--- src/rtl/tlul_pkg.sv ---
// TileLink-UL channel structs and the response-integrity generator shared by TL-UL endpoints.
package tlul_pkg;

    localparam int TL_AW  = 32;
    localparam int TL_DW  = 32;
    localparam int TL_AIW = 8;
    localparam int TL_DBW = TL_DW / 8;
    localparam int TL_SZW = 2;

    typedef struct packed {
        logic [6:0] cmd_intg;
        logic [6:0] data_intg;
    } tl_a_user_t;

    typedef struct packed {
        logic [6:0] rsp_intg;
        logic [6:0] data_intg;
    } tl_d_user_t;

    typedef struct packed {
        logic              a_valid;
        logic [2:0]        a_opcode;
        logic [2:0]        a_param;
        logic [TL_SZW-1:0] a_size;
        logic [TL_AIW-1:0] a_source;
        logic [TL_AW-1:0]  a_address;
        logic [TL_DBW-1:0] a_mask;
        logic [TL_DW-1:0]  a_data;
        tl_a_user_t        a_user;
        logic              d_ready;
    } tl_h2d_t;

    typedef struct packed {
        logic              d_valid;
        logic [2:0]        d_opcode;
        logic [2:0]        d_param;
        logic [TL_SZW-1:0] d_size;
        logic [TL_AIW-1:0] d_source;
        logic [0:0]        d_sink;
        logic [TL_DW-1:0]  d_data;
        tl_d_user_t        d_user;
        logic              d_error;
        logic              a_ready;
    } tl_d2h_t;

    // Hamming code over 57 bits plus an overall parity bit in the top position.
    function automatic logic [6:0] intg_code(input logic [56:0] d);
        logic [6:0] c;
        c = '0;
        for (int j = 0; j < 57; j++) begin
            for (int i = 0; i < 6; i++) begin
                if ((((j + 1) >> i) & 1) != 0) begin
                    c[i] = c[i] ^ d[j];
                end
            end
        end
        c[6] = ^{d, c[5:0]};
        return c;
    endfunction

    // Integrity for the D channel: one code over the response header, one over the data.
    function automatic tl_d_user_t rsp_intg_gen(input logic [2:0]        opcode,
                                                input logic [TL_SZW-1:0] size,
                                                input logic              error,
                                                input logic [TL_DW-1:0]  data);
        tl_d_user_t u;
        u.rsp_intg  = intg_code(57'({opcode, size, error}));
        u.data_intg = intg_code(57'(data));
        return u;
    endfunction

endpackage

--- src/rtl/main_mem_resp_pkg.sv ---
// Shared types and helpers for the main-memory TL-UL responder.
package main_mem_resp_pkg;

    localparam logic [2:0] OpPutFullData    = 3'h0;
    localparam logic [2:0] OpPutPartialData = 3'h1;
    localparam logic [2:0] OpGet            = 3'h4;
    localparam logic [2:0] OpAccessAck      = 3'h0;
    localparam logic [2:0] OpAccessAckData  = 3'h1;

    // Data returned for a Get that was rejected by the request checks.
    localparam logic [31:0] ErrData = 32'hFFFF_FFFF;

    // One slot of the fixed-latency pipeline that tracks each accepted request.
    typedef struct packed {
        logic                         valid;
        logic                         is_get;
        logic                         error;
        logic [tlul_pkg::TL_AIW-1:0]  source;
        logic [tlul_pkg::TL_SZW-1:0]  size;
    } pipe_entry_t;

    // One queued D-channel response.
    typedef struct packed {
        logic                         is_get;
        logic                         error;
        logic [tlul_pkg::TL_AIW-1:0]  source;
        logic [tlul_pkg::TL_SZW-1:0]  size;
        logic [31:0]                  data;
    } rsp_entry_t;

    // Byte lanes a PutFullData of the given size must enable at the given word offset.
    function automatic logic [3:0] full_mask(input logic [1:0] size, input logic [1:0] offset);
        logic [3:0] m;
        m = '0;
        case (size)
            2'd0:    m = 4'b0001 << offset;
            2'd1:    m = offset[1] ? 4'b1100 : 4'b0011;
            2'd2:    m = 4'b1111;
            default: m = 4'b0000;
        endcase
        return m;
    endfunction

endpackage

--- src/rtl/main_mem_rsp_fifo.sv ---
// Synchronous FIFO with first-word fall-through read of the head entry.
module main_mem_rsp_fifo #(
    parameter int  Depth   = 4,
    parameter type entry_t = logic [31:0]
) (
    input  logic                       clk_i,
    input  logic                       rst_i,
    input  logic                       push_i,
    input  entry_t                     wdata_i,
    input  logic                       pop_i,
    output entry_t                     rdata_o,
    output logic [$clog2(Depth+1)-1:0] count_o,
    output logic                       full_o,
    output logic                       empty_o
);
    localparam int              PtrW    = (Depth > 1) ? $clog2(Depth) : 1;
    localparam int              CntW    = $clog2(Depth + 1);
    localparam logic [PtrW-1:0] LastPtr = PtrW'(Depth - 1);
    localparam logic [CntW-1:0] FullCnt = CntW'(Depth);

    entry_t          mem_q [Depth];
    logic [PtrW-1:0] wptr_q, wptr_d, rptr_q, rptr_d;
    logic [CntW-1:0] count_q, count_d;
    logic            do_push, do_pop;

    assign full_o  = (count_q == FullCnt);
    assign empty_o = (count_q == '0);
    assign count_o = count_q;
    assign rdata_o = mem_q[rptr_q];
    assign do_push = push_i && !full_o;
    assign do_pop  = pop_i && !empty_o;

    // Pointer and occupancy next state; pointers wrap explicitly so any depth works.
    always_comb begin
        wptr_d  = wptr_q;
        rptr_d  = rptr_q;
        if (do_push) wptr_d = (wptr_q == LastPtr) ? '0 : wptr_q + PtrW'(1);
        if (do_pop)  rptr_d = (rptr_q == LastPtr) ? '0 : rptr_q + PtrW'(1);
        count_d = count_q + CntW'(do_push) - CntW'(do_pop);
    end

    // Control state; reset empties the queue.
    always_ff @(posedge clk_i) begin
        if (rst_i) begin
            wptr_q  <= '0;
            rptr_q  <= '0;
            count_q <= '0;
        end else begin
            wptr_q  <= wptr_d;
            rptr_q  <= rptr_d;
            count_q <= count_d;
        end
    end

    // Entry storage; contents are only observed while the queue is non-empty.
    always_ff @(posedge clk_i) begin
        if (do_push) mem_q[wptr_q] <= wdata_i;
    end

endmodule

--- src/rtl/main_mem_tlul_responder.sv ---
// TL-UL device responder for the DMA main-memory port driving a fixed-latency memory macro.
module main_mem_tlul_responder
    import tlul_pkg::*;
    import main_mem_resp_pkg::*;
#(
    parameter int MemSize     = 1048576,
    parameter int ReadLatency = 1,
    parameter int RspDepth    = 4
) (
    input  logic                        clk_i,
    input  logic                        rst_i,
    input  tl_h2d_t                     tl_i,
    output tl_d2h_t                     tl_o,
    output logic                        mem_req_o,
    output logic                        mem_we_o,
    output logic [$clog2(MemSize)-3:0]  mem_addr_o,
    output logic [31:0]                 mem_wdata_o,
    output logic [3:0]                  mem_be_o,
    input  logic [31:0]                 mem_rdata_i
);
    localparam int              AW       = $clog2(MemSize);
    localparam int              CntW     = $clog2(RspDepth + 1);
    localparam logic [32:0]     MemLimit = 33'(MemSize);
    localparam logic [CntW:0]   DepthW   = RspDepth[CntW:0];

    pipe_entry_t [ReadLatency-1:0] pipe_q, pipe_d;
    pipe_entry_t                   pipe_in, pipe_out;
    rsp_entry_t                    rsp_in, rsp_head;
    logic [CntW-1:0]               inflight_q, inflight_d;
    logic [CntW-1:0]               fifo_count;
    logic [CntW:0]                 credits_used;
    logic                          fifo_full, fifo_empty;
    logic                          a_ready, accept, req_err, mem_go, is_get;
    logic                          op_bad, size_bad, align_bad, range_bad, mask_bad;
    logic                          d_valid, d_pop;
    logic                          unused_sigs;

    assign unused_sigs = ^{tl_i.a_param, tl_i.a_user, fifo_full};

    // Credits cover both the latency pipeline and the response queue, so the queue can never overflow.
    assign credits_used = {1'b0, inflight_q} + {1'b0, fifo_count};
    assign a_ready      = !rst_i && (credits_used < DepthW);
    assign accept       = tl_i.a_valid && a_ready;
    assign is_get       = (tl_i.a_opcode == OpGet);

    // Request checks; any failure turns the request into an error response with no memory access.
    always_comb begin
        op_bad    = !(tl_i.a_opcode inside {OpPutFullData, OpPutPartialData, OpGet});
        size_bad  = (tl_i.a_size > 2'd2);
        align_bad = ((tl_i.a_size == 2'd1) && tl_i.a_address[0]) ||
                    ((tl_i.a_size == 2'd2) && (tl_i.a_address[1:0] != 2'b00));
        range_bad = ({1'b0, tl_i.a_address} >= MemLimit);
        mask_bad  = (tl_i.a_opcode == OpPutFullData) &&
                    (tl_i.a_mask != full_mask(tl_i.a_size, tl_i.a_address[1:0]));
        req_err   = op_bad || size_bad || align_bad || range_bad || mask_bad;
    end

    // Memory strobe in the accept cycle; other memory outputs stay at zero when idle.
    assign mem_go      = accept && !req_err;
    assign mem_req_o   = mem_go;
    assign mem_we_o    = mem_go && !is_get;
    assign mem_addr_o  = mem_go ? tl_i.a_address[AW-1:2] : '0;
    assign mem_wdata_o = mem_go ? tl_i.a_data : '0;
    assign mem_be_o    = mem_go ? (is_get ? 4'hF : tl_i.a_mask) : 4'h0;

    // Every accepted request, errored or not, enters the pipeline to keep responses in order.
    always_comb begin
        pipe_in        = '0;
        pipe_in.valid  = accept;
        pipe_in.is_get = is_get;
        pipe_in.error  = req_err;
        pipe_in.source = tl_i.a_source;
        pipe_in.size   = tl_i.a_size;
    end

    genvar gi;
    for (gi = 0; gi < ReadLatency; gi++) begin : g_pipe
        if (gi == 0) begin : g_first
            assign pipe_d[gi] = pipe_in;
        end else begin : g_shift
            assign pipe_d[gi] = pipe_q[gi-1];
        end
    end

    assign pipe_out   = pipe_q[ReadLatency-1];
    assign inflight_d = inflight_q + CntW'(accept) - CntW'(pipe_out.valid);

    // Latency pipeline and its occupancy counter.
    always_ff @(posedge clk_i) begin
        if (rst_i) begin
            pipe_q     <= '0;
            inflight_q <= '0;
        end else begin
            pipe_q     <= pipe_d;
            inflight_q <= inflight_d;
        end
    end

    // Entry leaving the pipeline becomes a response; memory data is valid exactly now.
    always_comb begin
        rsp_in        = '0;
        rsp_in.is_get = pipe_out.is_get;
        rsp_in.error  = pipe_out.error;
        rsp_in.source = pipe_out.source;
        rsp_in.size   = pipe_out.size;
        if (pipe_out.is_get) rsp_in.data = pipe_out.error ? ErrData : mem_rdata_i;
    end

    main_mem_rsp_fifo #(
        .Depth   (RspDepth),
        .entry_t (rsp_entry_t)
    ) u_rsp_fifo (
        .clk_i   (clk_i),
        .rst_i   (rst_i),
        .push_i  (pipe_out.valid),
        .wdata_i (rsp_in),
        .pop_i   (d_pop),
        .rdata_o (rsp_head),
        .count_o (fifo_count),
        .full_o  (fifo_full),
        .empty_o (fifo_empty)
    );

    assign d_valid = !rst_i && !fifo_empty;
    assign d_pop   = d_valid && tl_i.d_ready;

    // D channel driven from the queue head; everything reads zero while no response is offered.
    always_comb begin
        tl_o         = '0;
        tl_o.a_ready = a_ready;
        if (d_valid) begin
            tl_o.d_valid  = 1'b1;
            tl_o.d_opcode = rsp_head.is_get ? OpAccessAckData : OpAccessAck;
            tl_o.d_size   = rsp_head.size;
            tl_o.d_source = rsp_head.source;
            tl_o.d_data   = rsp_head.data;
            tl_o.d_error  = rsp_head.error;
            tl_o.d_user   = rsp_intg_gen(tl_o.d_opcode, rsp_head.size, rsp_head.error, rsp_head.data);
        end
    end

endmodule
--- config.mk ---
export PLATFORM = asap7
export DESIGN_NAME = main_mem_tlul_responder
export DESIGN_NICKNAME = d
export VERILOG_FILES = /design/src/rtl/tlul_pkg.sv /design/src/rtl/main_mem_resp_pkg.sv /design/src/rtl/main_mem_rsp_fifo.sv /design/src/rtl/main_mem_tlul_responder.sv
export SDC_FILE = /design/constraint.sdc
export NUM_CORES = 1
export LEC_CHECK = 0
export ABC_CLOCK_PERIOD_IN_PS = 820
export BUFFER_PORTS_ARGS = -buffer_cell BUFx2_ASAP7_75t_R
export CELL_PAD_IN_SITES_DETAIL_PLACEMENT = 2
export CELL_PAD_IN_SITES_GLOBAL_PLACEMENT = 2
export CORE_UTILIZATION = 30
export CORNER = TC
export DETAILED_ROUTE_END_ITERATION = 8
export GPL_ROUTABILITY_DRIVEN = 0
export GPL_TIMING_DRIVEN = 0
export HOLD_SLACK_MARGIN = 15.0
export PLACE_DENSITY = 0.77
export SETUP_SLACK_MARGIN = 40.0
export SLEW_MARGIN = 0
export SYNTH_ARGS = -nofsm -noshare
export SYNTH_HDL_FRONTEND = slang
export SYNTH_HIERARCHICAL = 1
export SYNTH_MINIMUM_KEEP_SIZE = 0
export SYNTH_SLANG_ARGS = --single-unit
export TNS_END_PERCENT = 20
--- constraint.sdc ---
# times in ps, capacitances in fF
create_clock -name clk_i -period 820 [get_ports clk_i]
set_input_delay 0 -clock clk_i [delete_from_list [all_inputs] [get_ports clk_i]]
set_output_delay 0 -clock clk_i [all_outputs]
set_load 1 [all_outputs]
# [Word level (Yosys, flattened, before mapping)]
# Memory sizes are Yosys's and may differ from the RTL's. A register that Yosys moved wholly into a read port is not among the register bits.
# Index checks and enable logic that the tools add are counted.
[totals] register_bits=23 ramBits=176 output_inout_bits=122 wordCells=157 mem_count=1
[classes] n_addsub=7 n_lt_le_gt_ge=3 n_eq_ne=8 shifts=1 mux=18 bitwise_logic=81 n_reduce_logical=29
[mem_list] memory="u_rsp_fifo.mem_q" words=4 width=44 read_ports=1 rd_clocked_by_memory_dff=1 wr=1 line="main_mem_rsp_fifo.sv:21" text="entry_t mem_q [Depth];"
[op_table] op="XOR reduction 63 bit" count=2
[op_table] op="2-to-1 mux 32 bit" count=3
[op_table] op="XOR 1 bit" count=77
[op_table] op="2-to-1 mux 47 bit" count=1
[op_table] op="greater-or-equal comparator 32 x 21 -> 1 bit, second input constant" count=1
[op_table] op="2-to-1 mux 18 bit" count=1
[op_table] op="2-to-1 mux 4 bit" count=4
[op_table] op="one-hot mux 4 bit (3 select lines)" count=1
[op_table] op="logical AND 1 bit" count=11
[op_table] op="2-to-1 mux 10 bit" count=1
[op_table] op="2-to-1 mux 2 bit" count=4
[op_table] op="adder 3 x 1 -> 3 bit" count=2
[op_table] op="== test 2 bit, second input constant" count=3
[op_table] op="== test 3 bit, second input constant" count=2
[op_table] op="zero test 1 bit" count=6
[op_table] op="zero test 3 bit" count=2
[op_table] op="subtractor 3 x 1 -> 3 bit" count=2
[op_table] op="logical OR 1 bit" count=5
[op_table] op="adder 2 x 1 -> 2 bit, second input constant" count=2
[op_table] op="adder 3 x 3 -> 4 bit" count=1
[op_table] op="< comparator 4 x 3 -> 1 bit, second input constant" count=1
[op_table] op="inequality test 4 bit" count=1
[op_table] op="<< shifter 1 x 2 -> 4 bit, first input constant" count=1
[op_table] op="XOR 1 bit, second input constant" count=4
[op_table] op="other kinds (7)" count=9

# [Longest topological paths before layout]
# Gate-level depths: netlist of run 1.
[depth] word_depth=17 mapped_depth=15 depth_no_buf=12

# [Cells and area by module]
# Netlist of run 1, hierarchy kept.
[by_module_without_submodules] mod="main_mem_rsp_fifo" instances=1 cells_per_inst=970 area_per_inst_um2=123.566 seq_area_each_um2=53.946
[by_module_without_submodules] mod="main_mem_tlul_responder" instances=1 cells_per_inst=346 area_per_inst_um2=38.593 seq_area_each_um2=4.666

# [Worst setup path after synthesis of run 1]
# OpenSTA, ideal clock, no wires.
[synth_timing] kind="register -> output" startpoint="register (tool-made name)" endpoint="output tl_o[8] (netlist name)" arrival_ps=436.6 t_required_ps=820.0 setup_slack_ps=383.4 path_stages_with_launch=16 n_path_buf=3 cell_sequence="DFFHQNx1 -> BUFx2 -> BUFx3 -> BUFx2 -> NOR2x1 -> AO21x1 -> AO21x1 -> XOR2x1 -> XNOR2x2 -> XNOR2x1 -> XNOR2x1 -> XNOR2x1 -> XNOR2x1 -> XNOR2x1 -> XNOR2x1 -> AND2x4"
[synth_rtl] item="to (decl)" line="main_mem_tlul_responder.sv:13" text="output tl_d2h_t tl_o,"

==> out/qor.tcl, run 1 <==
set qor(cts_root_buf) {BUFx8}
set qor(endpoint_kind) {primary output}
set qor(total_leakage_power_nw) 209
set qor(first_pass_iters) 4
set qor(min_path_type) {in2reg}
set qor(clock_tree.buffer_depth) 3
set qor(finalWirelength_um) 4870
set qor(grt.busiest_layer) {M2}
set qor(n_fill_cell) 3322
set qor(placement_rows) 85
set qor(vdd_drop_max_v) 0.00172
set qor(total_power_per_unit_cell_area_nw_per_um2) 4780
set qor(layout.cell_area.non_filler_sq_um) 201
set qor(globalRoutem2Util) 0.200
set qor(die_w_um) 25.2
set qor(slew_at_the_pin_closest_to_its_max_slew_limit_ps) 85.1
set qor(preCtsSetupSlack_ps) 297
set qor(cts-resized-gates) 0
set qor(globalRoutem3Util) 0.185
set qor(whs_path_depth) 6
set qor(die_height_um) 25.2
set qor(report.final.setup_viol) 0
set qor(io_pins) 256
set qor(h-tree-depth) 1
set qor(vias_per_cell) 6.77
set qor(seqCellArea_sq_um) 58.6
set qor(gr-usage-m4) 0.0297
set qor(first_pass_grt_wire_length_um) 7280
set qor(reg2reg_from) {u_rsp_fifo/count_o[1]$_SDFF_PP0_}
set qor(cp_data_required_time_ps) 820
set qor(areaGrowthSynthToFinish_pct) 24.1
set qor(max-cap-violations) 0
set qor(dp_hpwl_um) 3590
set qor(maxSlewHeadroom) 0.734
set qor(cts-buffers-inserted) 13
set qor(clock_sinks) 201
set qor(min_from) {mem_rdata_i[22]}
set qor(drv_slew) 0
set qor(remaining_drc_errors) 0
set qor(port_buffers) 227
set qor(postSynthCellCount) 1315
set qor(initial_utilization) 0.305
set qor(path_class) {reg2out}
set qor(final.setup.tns_ps) 0
set qor(hold_end) {u_rsp_fifo/mem_q[2][22]$_DFFE_PP_}
set qor(share_of_the_clock_period_used_by_the_worst_path_after_layout) 0.753
set qor(post_dp_cell_area_sq_um) 184
set qor(rsz0062_at_grt) {false}
set qor(status) {finished clean}
set qor(crit_path_start_kind) {register}
set qor(finalWorstPathRequiredPeriod_ps) 617
set qor(overflow_after_grt) 0
set qor(reg2reg_slack_ps) 380
set qor(crit_path_max_fanout) 10
set qor(clock-skew-final_ps) 9.22
set qor(clock_latency_ps) 84
set qor(floorplan_core_area_sq_um) 532
set qor(critPathArrivalTime_ps) 617
set qor(die_area_sq_um) 637
set qor(vias) 12900
set qor(antenna_cells_inserted) 0
set qor(timing_hold_violations_final) 0
set qor(r2r_cells) 11
set qor(number_of_nets_in_the_final_layout) 1869
set qor(number_of_drc_markers_after_the_initial_detailed_route_iteration) 129
set qor(groute.usage.overall) 0.0899
set qor(setup_ws_ps) 203
set qor(timing.fmax_mhz) 1620
set qor(synth-warning-count) 33
set qor(timing.rr.end) {u_rsp_fifo/count_o[2]$_SDFF_PP0_}
set qor(clkSlewWorstSetupHoldPaths_ps) 18
set qor(number_of_global_route_vias_before_repair) 13100
set qor(ant_nets) 0
set qor(multi_input_area_sq_um) 88.0
set qor(cts_tree) {done}
set qor(layout.core_utilization) 0.378
set qor(routed_wire_length_per_instance_um) 2.55
set qor(ratio_of_cells_with_drive_above_1_in_the_final_layout) 0.442
set qor(postSynthAreaPerCell_sq_um) 0.123
set qor(netlist_area_sq_um) 162
set qor(grt_max_degree) 23
[registers in the layout, summed over array words and instances (netlist names), named ones only]
name,count
inflight_q,3
pipe_out,13
u_rsp_fifo/count_o,3
u_rsp_fifo/mem_q,176
u_rsp_fifo/rptr_q,2
u_rsp_fifo/wptr_q,2
[critical path, stage by stage (launching register included)]
cell and delay [ps]:
DFFHQNx1 50, BUFx2 36, INVx1 39, BUFx2 43
OA211x2 44, AO21x1 42, XOR2x1 36, XNOR2x1 27
XNOR2x1 32, XNOR2x1 29, XOR2x1 30, XNOR2x1 26
XNOR2x1 25, XNOR2x1 24, AND2x4 20, BUFx2 19
[area by class of cell]
cell class	count	area share
timing repair buffer	396	0.144
tap	170	0.0246
clock inverter	1	0.000725
clock buffer	21	0.0236
multi-input combinational	872	0.437
sequential	201	0.291
buffer	119	0.0502
inverter	122	0.0265
tie	9	0.00196
[per-layer routing]
layer / part of all wire / wire [um]
M2: 0.41 / 2010
M3: 0.48 / 2320
M5: 0.038 / 183
M7: 0 / 0
M6: 0 / 0
M4: 0.073 / 357
[stage by stage]
stage / cells / power (mW) / hold WS [ps]
final: 1911 / 0.962 / 16.8
after global routing: 1911 / 0.990 / 15.8
after CTS: 1911 / 0.965 / 15.6
after detailed placement: 1720 / 0.736 / 22.9
after global placement: 1720 / 0.730 / 22.9
after floorplan: 1323 / 0.689 / -4.50
[worst max-delay path by stage]
stage | start | endpoint | slack [ps] | cells after the start
after detailed placement | register | tl_o[8] | 297 | 15
after global placement | register | tl_o[8] | 298 | 15
after CTS | register | tl_o[8] | 204 | 15
after global routing | register | tl_o[8] | 185 | 15
final | register | tl_o[8] | 203 | 15
after floorplan | register | tl_o[8] | 383 | 15
[placed cells by master, fill, tap and decap left out, types with 3 or more instances in the layout]
cell type	instances
AO21x2	16
BUFx6f	12
INVx1	122
BUFx16f	10
XOR2x1	6
XNOR2x2	38
OR3x1	8
AND2x4	3
BUFx4f	4
OR4x1	3
DFFHQNx1	201
BUFx8	3
TIELOx1	9
NOR2x1	140
XOR2x2	8
BUFx2	477
OA21x2	36
OA211x2	53
XNOR2x1	22
AND3x1	58
BUFx3	26
BUFx10	3
AOI21x1	89
AO21x1	253
AND2x2	73
NAND2x1	49
[timing repair]
action | in CTS | in global routing
hold buffers | 169 | 0
setup buffers | 0 | 0
setup endpoints to repair | 0 | 0
endpoints found under the hold margin | 153 | 0
[power breakdown]
| part | total [mW] | leakage [nW] | internal (mW) | switching, mW |
|---|---|---|---|---|
| combinational | 0.338 | 157 | 0.187 | 0.150 |
| sequential | 0.401 | 44.4 | 0.368 | 0.0334 |
| clock | 0.223 | 7.37 | 0.120 | 0.103 |
Note: power is estimated with default switching activity, not from simulation.
==> run 2: changes to the inputs <==
--- a/config.mk
+++ b/config.mk
@@ -5,7 +5,7 @@
 export SDC_FILE = /design/constraint.sdc
 export NUM_CORES = 1
 export LEC_CHECK = 0
-export ABC_CLOCK_PERIOD_IN_PS = 820
+export ABC_CLOCK_PERIOD_IN_PS = 563
 export BUFFER_PORTS_ARGS = -buffer_cell BUFx2_ASAP7_75t_R
 export CELL_PAD_IN_SITES_DETAIL_PLACEMENT = 2
 export CELL_PAD_IN_SITES_GLOBAL_PLACEMENT = 2
@@ -15,7 +15,7 @@
 export GPL_ROUTABILITY_DRIVEN = 0
 export GPL_TIMING_DRIVEN = 0
 export HOLD_SLACK_MARGIN = 15.0
-export PLACE_DENSITY = 0.77
+export PLACE_DENSITY = 0.79
 export SETUP_SLACK_MARGIN = 40.0
 export SLEW_MARGIN = 0
 export SYNTH_ARGS = -nofsm -noshare
==> constraint.sdc (replaced) <==
# times in ps, capacitances in fF
create_clock -name clk_i -period 563 [get_ports clk_i]
set_input_delay 0 -clock clk_i [delete_from_list [all_inputs] [get_ports clk_i]]
set_output_delay 0 -clock clk_i [all_outputs]
set_load 1 [all_outputs]
==> out/qor.tcl, run 2 (same netlist as run 1, synthesis figures left out) <==
set qor(finalNonFillerCells) 1918 ;# +0.37%
set qor(total_power_per_unit_cell_area_nw_per_um2) 6900 ;# +44%
set qor(crit_path_max_fanout) 10 ;# unchanged
set qor(die_area_sq_um) 637 ;# unchanged
set qor(vdd_drop_max_v) 0.00232 ;# +35%
set qor(slew_at_the_pin_closest_to_its_max_slew_limit_ps) 81.9 ;# -3.21 ps
set qor(layout.cell_area.non_filler_sq_um) 204 ;# +1.4%
set qor(rsz0062_at_grt) {true}
set qor(die_height_um) 25.2 ;# unchanged
set qor(ratio_of_cells_with_drive_above_1_in_the_final_layout) 0.455 ;# +0.0131
set qor(vias) 13100 ;# +1.1%
set qor(clock_latency_ps) 83 ;# -2 ps
set qor(first_pass_iters) 4 ;# unchanged
set qor(initial_utilization) 0.305 ;# unchanged
set qor(worst_path_largest_cell_delay_ps) 53 ;# +3 ps
set qor(setup_ws_ps) 17.1 ;# -185 ps
set qor(layout_commonest_cell) {BUFx2}
set qor(timing.fmax_mhz) 1830
set qor(vias_per_cell) 6.82 ;# +0.71%
set qor(n_fill_cell) 3362 ;# +1.2%
set qor(final.setup.tns_ps) 0 ;# unchanged
set qor(top_library_cells_by_usage_in_the_layout_fill_and_taps_aside) {451 x BUFx2, 235 x AO21x1, 201 x DFFHQNx1, 140 x NOR2x1, 121 x INVx1}
set qor(remaining_drc_errors) 0 ;# unchanged
set qor(ant_nets) 0 ;# unchanged
set qor(largest_register) {u_rsp_fifo/mem_q}
set qor(routed_wire_length_per_instance_um) 2.53 ;# -0.61%
set qor(clock-skew-final_ps) 8.02 ;# -1.20 ps
set qor(timing.critical_path.slowest_stage_cell) {DFFHQNx1}
set qor(status) {finished clean}
set qor(drv_slew) 0 ;# unchanged
set qor(cp_data_required_time_ps) 563 ;# -257 ps
set qor(flip_flop_count_of_the_largest_register_after_layout) 176 ;# unchanged
set qor(total_leakage_power_nw) 218 ;# +4.4%
set qor(finalWorstPathRequiredPeriod_ps) 546
set qor(cts-buffers-inserted) 13 ;# unchanged
set qor(report.final.setup_viol) 0 ;# unchanged
set qor(die_w_um) 25.2 ;# unchanged
set qor(clkSlewWorstSetupHoldPaths_ps) 17 ;# about the same
set qor(areaGrowthSynthToFinish_pct) 25.8
set qor(maxSlewHeadroom) 0.744 ;# +0.0100
set qor(path_buf_inv) 4 ;# unchanged
set qor(min_from) {mem_rdata_i[27]}
set qor(placement_rows) 85 ;# unchanged
set qor(critPathArrivalTime_ps) 546 ;# -72 ps
set qor(min_path_type) {in2reg}
set qor(critical_path.cell_chain) {BUFx6f, BUFx12f, BUFx4f, OA211x2, AO21x2, XNOR2x2, XNOR2x1, XNOR2x1, XNOR2x1, XNOR2x1, XNOR2x1, XNOR2x1, XNOR2x1, AND2x4, BUFx3}
set qor(h-tree-depth) 1 ;# unchanged
set qor(first_pass_grt_wire_length_um) 7290 ;# +0.22%
set qor(port_buffers) 227 ;# unchanged
set qor(floorplan_core_area_sq_um) 532 ;# unchanged
set qor(number_of_global_route_vias_before_repair) 13300 ;# +0.85%
set qor(preCtsSetupSlack_ps) 46.2 ;# -251 ps
set qor(dp_hpwl_um) 3570 ;# -0.72%
set qor(clock_tree.buffer_depth) 3 ;# unchanged
set qor(endpoint_kind) {primary output}
set qor(cts_tree) {done}
set qor(cp_common_cell) {XNOR2x1}
set qor(grt_max_degree) 24 ;# +4.3%
set qor(number_of_drc_markers_after_the_initial_detailed_route_iteration) 202 ;# +57%
set qor(overflow_after_grt) 0 ;# unchanged
set qor(hold-worst-slack_ps) 16.5 ;# -0.238 ps
set qor(cpLargestDelayFamily) {XOR/XNOR gates}
set qor(io_pins) 256 ;# unchanged
set qor(timing_hold_violations_final) 0 ;# unchanged
set qor(reg2reg_from) {u_rsp_fifo/count_o[1]$_SDFF_PP0_}
set qor(clock_sinks) 201 ;# unchanged
set qor(share_of_the_clock_period_used_by_the_worst_path_after_layout) 0.970
set qor(cts_root_buf) {BUFx8}
set qor(post_dp_cell_area_sq_um) 184 ;# unchanged
set qor(numPlacedInstances) 1720 ;# unchanged
set qor(crit_path_start_kind) {register}
set qor(path_class) {reg2out}
set qor(max-cap-violations) 0 ;# unchanged
set qor(groute.usage.overall) 0.0897 ;# -0.000245
set qor(number_of_nets_in_the_final_layout) 1876 ;# +0.37%
set qor(antenna_cells_inserted) 0 ;# unchanged
set qor(finalWirelength_um) 4860 ;# -0.25%
run 2: cell types whose count changed in the layout (fill, tap and decap cells not counted), sizes merged:
cell  previous run  this run
INV            123       125
BUF            536       541
run 2: area by class of cell:
type                            count  area, sq um  area share
Buffer                            119         11.9      0.0581
Timing Repair Buffer              403         29.6       0.145
Multi-Input combinational cell    872         88.3       0.433
Tie cell                            9        0.394     0.00193
Sequential cell                   201         58.6       0.287
Inverter                          122         5.37      0.0263
Clock buffer                       19         4.56      0.0224
Clock inverter                      3        0.321     0.00157
Tap cell                          170         4.96      0.0243
run 2: metal layers:
| layer | routed length, um | track usage | vias up | share of wire |
|---|---|---|---|---|
| M7 | 0 | 0 | - | 0 |
| M6 | 0 | 0 | 0 | 0 |
| M5 | 107 | 0.0129 | 0 | 0.022 |
| M4 | 421 | 0.0334 | 89 | 0.087 |
| M3 | 2410 | 0.193 | 596 | 0.50 |
| M2 | 1930 | 0.193 | 7288 | 0.40 |
| M1 | - | - | 5108 | - |
run 2: path summary, 6_finish.rpt:
check                                                    endpoint  slack, ps  depth (start not counted)
worst max-delay path                                      tl_o[8]         17                         15
worst min-delay path            u_rsp_fifo/mem_q[1][27]$_DFFE_PP_         17                          6
worst max register to register   u_rsp_fifo/count_o[2]$_SDFF_PP0_        124                         11
worst min register to register  u_rsp_fifo/mem_q[0][20]$_DFFE_PP_         69                          2
run 2: worst min-delay path: stages:
cell    delay (ps)
BUFx2           15
BUFx2           17
BUFx2           17
OA21x2          22
BUFx2           20
AO21x1          21
run 2: metrics by stage:
step / util / total power [mW]
after floorplan: - / 1.00
after global placement: 0.346 / 1.06
after detailed placement: 0.346 / 1.07
after CTS: 0.383 / 1.41
after global routing: 0.384 / 1.45
final: 0.384 / 1.41
run 2: where the power goes:
| group | switching, mW | total (mW) | leakage (nW) | internal (mW) |
|---|---|---|---|---|
| Clock | 0.155 | 0.325 | 7.33 | 0.170 |
| Sequential | 0.0492 | 0.584 | 44.4 | 0.535 |
| Combinational | 0.220 | 0.497 | 167 | 0.277 |
run 2: what timing repair did:
| action | CTS | global route |
|---|---|---|
| cloned | 2 | 0 |
| setup buffers | 7 | 1 |
| hold buffers | 166 | 0 |
| endpoints found under the hold margin | 153 | 0 |
| setup endpoints to repair | 5 | 1 |
| pin swaps | 6 | 3 |
| gates resized for setup | 78 | 0 |
==> run 3: changes to the inputs <==
--- a/config.mk
+++ b/config.mk
@@ -15,7 +15,8 @@
 export GPL_ROUTABILITY_DRIVEN = 0
 export GPL_TIMING_DRIVEN = 0
 export HOLD_SLACK_MARGIN = 15.0
-export PLACE_DENSITY = 0.79
+export MAX_ROUTING_LAYER = M5
+export PLACE_DENSITY_LB_ADDON = 0.1
 export SETUP_SLACK_MARGIN = 40.0
 export SLEW_MARGIN = 0
 export SYNTH_ARGS = -nofsm -noshare
==> out/qor.tcl, run 3 (same netlist as run 1, synthesis figures left out) <==
set qor(clock_sinks) 201 ;# unchanged
set qor(cts_tree) {done}
set qor(path_class) {reg2out}
set qor(number_of_nets_in_the_final_layout) 1902 ;# +1.4%
set qor(r2r_cells) 11 ;# unchanged
set qor(floorplan_core_area_sq_um) 532 ;# unchanged
set qor(ant_nets) 0 ;# unchanged
set qor(maxSlewHeadroom) 0.731 ;# -0.0125
set qor(n_fill_cell) 3401 ;# +1.2%
set qor(top_library_cells_by_usage_in_the_layout_fill_and_taps_aside) {474 x BUFx2, 237 x AO21x1, 201 x DFFHQNx1, 140 x NOR2x1, 121 x INVx1}
set qor(crit_path_max_fanout) 8 ;# -2
set qor(critical_path.cell_chain) {BUFx6f, BUFx12f, BUFx12f, NAND2x2, OA211x2, AO21x2, XOR2x1, XNOR2x1, XNOR2x1, XNOR2x1, XOR2x1, XNOR2x1, XNOR2x1, XNOR2x1, AND2x4, BUFx6f}
set qor(crit_path_start_kind) {register}
set qor(endpoint_kind) {primary output}
set qor(clock-skew-final_ps) 8.38 ;# +0.361 ps
set qor(timing.critical_path.depth) 16 ;# +1
set qor(share_of_the_clock_period_used_by_the_worst_path_after_layout) 0.968 ;# -0.00200
set qor(clock_latency_ps) 84 ;# +2 ps
set qor(placement_rows) 85 ;# unchanged
set qor(report.final.setup_viol) 0 ;# unchanged
set qor(finalWorstPathRequiredPeriod_ps) 545 ;# -1.12 ps
set qor(cts-buffers-inserted) 14 ;# +1
set qor(layout.cell_area.non_filler_sq_um) 206 ;# +1.2%
set qor(die_area_sq_um) 637 ;# unchanged
set qor(slew_at_the_pin_closest_to_its_max_slew_limit_ps) 85.9 ;# +4.01 ps
set qor(critPathArrivalTime_ps) 545 ;# about the same
set qor(first_pass_iters) 4 ;# unchanged
set qor(hold_end) {u_rsp_fifo/mem_q[0][18]$_DFFE_PP_}
set qor(whs_path_depth) 6 ;# unchanged
set qor(ratio_of_cells_with_drive_above_1_in_the_final_layout) 0.462 ;# +0.00712
set qor(finalWirelength_um) 5090 ;# +4.7%
set qor(post_dp_cell_area_sq_um) 184 ;# unchanged
set qor(clock_tree.buffer_depth) 3 ;# unchanged
set qor(timing.critical_path.slowest_stage_cell) {DFFHQNx1}
set qor(remaining_drc_errors) 0 ;# unchanged
set qor(die_w_um) 25.2 ;# unchanged
set qor(flip_flop_count_of_the_largest_register_after_layout) 176 ;# unchanged
set qor(timing.rr.end) {u_rsp_fifo/count_o[2]$_SDFF_PP0_}
set qor(number_of_drc_markers_after_the_initial_detailed_route_iteration) 200 ;# -0.99%
set qor(layout_commonest_cell) {BUFx2}
set qor(initial_utilization) 0.305 ;# unchanged
set qor(cts_root_buf) {BUFx8}
set qor(drv_slew) 0 ;# unchanged
set qor(max-cap-violations) 0 ;# unchanged
set qor(port_buffers) 227 ;# unchanged
set qor(reg2reg_slack_ps) 116 ;# -8 ps
set qor(reg2reg_from) {u_rsp_fifo/count_o[1]$_SDFF_PP0_}
set qor(timing.fmax_mhz) 1840 ;# +0.21%
set qor(number_of_global_route_vias_before_repair) 13200 ;# -0.54%
set qor(vias_per_cell) 6.59 ;# -3.4%
set qor(routed_wire_length_per_instance_um) 2.62 ;# +3.4%
set qor(total_power_mw) 1.43 ;# +1.8%
set qor(min_from) {mem_rdata_i[18]}
set qor(grt_max_degree) 21 ;# -13%
set qor(areaGrowthSynthToFinish_pct) 27.3
set qor(groute.usage.overall) 0.123 ;# +0.0336
set qor(clkSlewWorstSetupHoldPaths_ps) 17 ;# about the same
set qor(vias) 12800 ;# -2.1%
set qor(status) {finished clean}
set qor(timing_hold_violations_final) 0 ;# unchanged
set qor(overflow_after_grt) 0 ;# unchanged
set qor(total_power_per_unit_cell_area_nw_per_um2) 6940 ;# +0.60%
set qor(rsz0062_at_grt) {true}
set qor(die_height_um) 25.2 ;# unchanged
set qor(vdd_drop_max_v) 0.00220 ;# -5.1%
set qor(worst_path_largest_cell_delay_ps) 55 ;# +2 ps
set qor(largest_register) {u_rsp_fifo/mem_q}
set qor(dp_hpwl_um) 3720 ;# +4.2%
set qor(min_path_type) {in2reg}
set qor(h-tree-depth) 1 ;# unchanged
set qor(cp_common_cell) {XNOR2x1}
set qor(antenna_cells_inserted) 0 ;# unchanged
set qor(path_buf_inv) 4 ;# unchanged
set qor(first_pass_grt_wire_length_um) 7510 ;# +2.9%
set qor(layout.core_utilization) 0.388 ;# +0.00453
set qor(cpLargestDelayFamily) {XOR/XNOR gates}
set qor(total_leakage_power_nw) 222 ;# +1.8%
set qor(io_pins) 256 ;# unchanged
set qor(cp_data_required_time_ps) 563 ;# about the same
## run 3: worst min-delay path, cell delays in order
cell and delay, ps:
BUFx2 15, BUFx2 17, BUFx2 17, OA21x2 22, BUFx2 21, AO21x1 22
## run 3: worst max path at each step
| stage | slack [ps] | to |
|---|---|---|
| global placement | 43 | tl_o[8] |
| CTS | 15 | tl_o[8] |
| detailed placement | 41 | tl_o[8] |
| global route | -1 | tl_o[8] |
| floorplan | 126 | tl_o[8] |
| finish | 18 | tl_o[8] |
## run 3: metal layers
layer,up-vias,track usage,share of wire,wire [um]
M1,5161,-,-,-
M2,6969,0.203,0.40,2040
M3,518,0.202,0.49,2520
M4,153,0.0309,0.067,343
M5,0,0.0225,0.037,189
M6,0,-,0,0
M7,-,-,0,0
## run 3: power breakdown
part | switching, mW | internal (mW)
Combinational | 0.220 | 0.288
Sequential | 0.0491 | 0.536
Clock | 0.155 | 0.183
## run 3: layout make-up
class                   instances  area (sq um)  area share
plain buffers                 119          12.0      0.0579
clock buffers                  20          4.96      0.0240
clock inverters                 2         0.175    0.000848
inverters                     122          5.38      0.0261
multi-input cells             872          88.3       0.428
flip-flops and latches        201          58.6       0.284
well taps                     170          4.96      0.0240
tie cells                       9         0.394     0.00191
repair buffers                428          31.6       0.153
## run 3: per-stage QoR
step	std cells	TNS, ps	setup WS (ps)	hold slack [ps]
4_1_cts	1942	0	15.2	15.0
3_3_place_gp	1720	0	43.3	22.6
6_report	1943	0	18.2	15.9
5_1_grt	1943	-0.968	-0.968	16.3
3_5_place_dp	1720	0	40.9	22.9
2_1_floorplan	1323	0	126	-4.50
## run 3: what timing repair did
action / in CTS / in global routing
endpoints found under the setup margin: 6 / 1
hold buffers: 190 / 0
hold endpoints to repair: 153 / 0
resized for setup: 84 / 1
cloned: 1 / 0
setup buffers: 9 / 1
pin swaps: 9 / 5
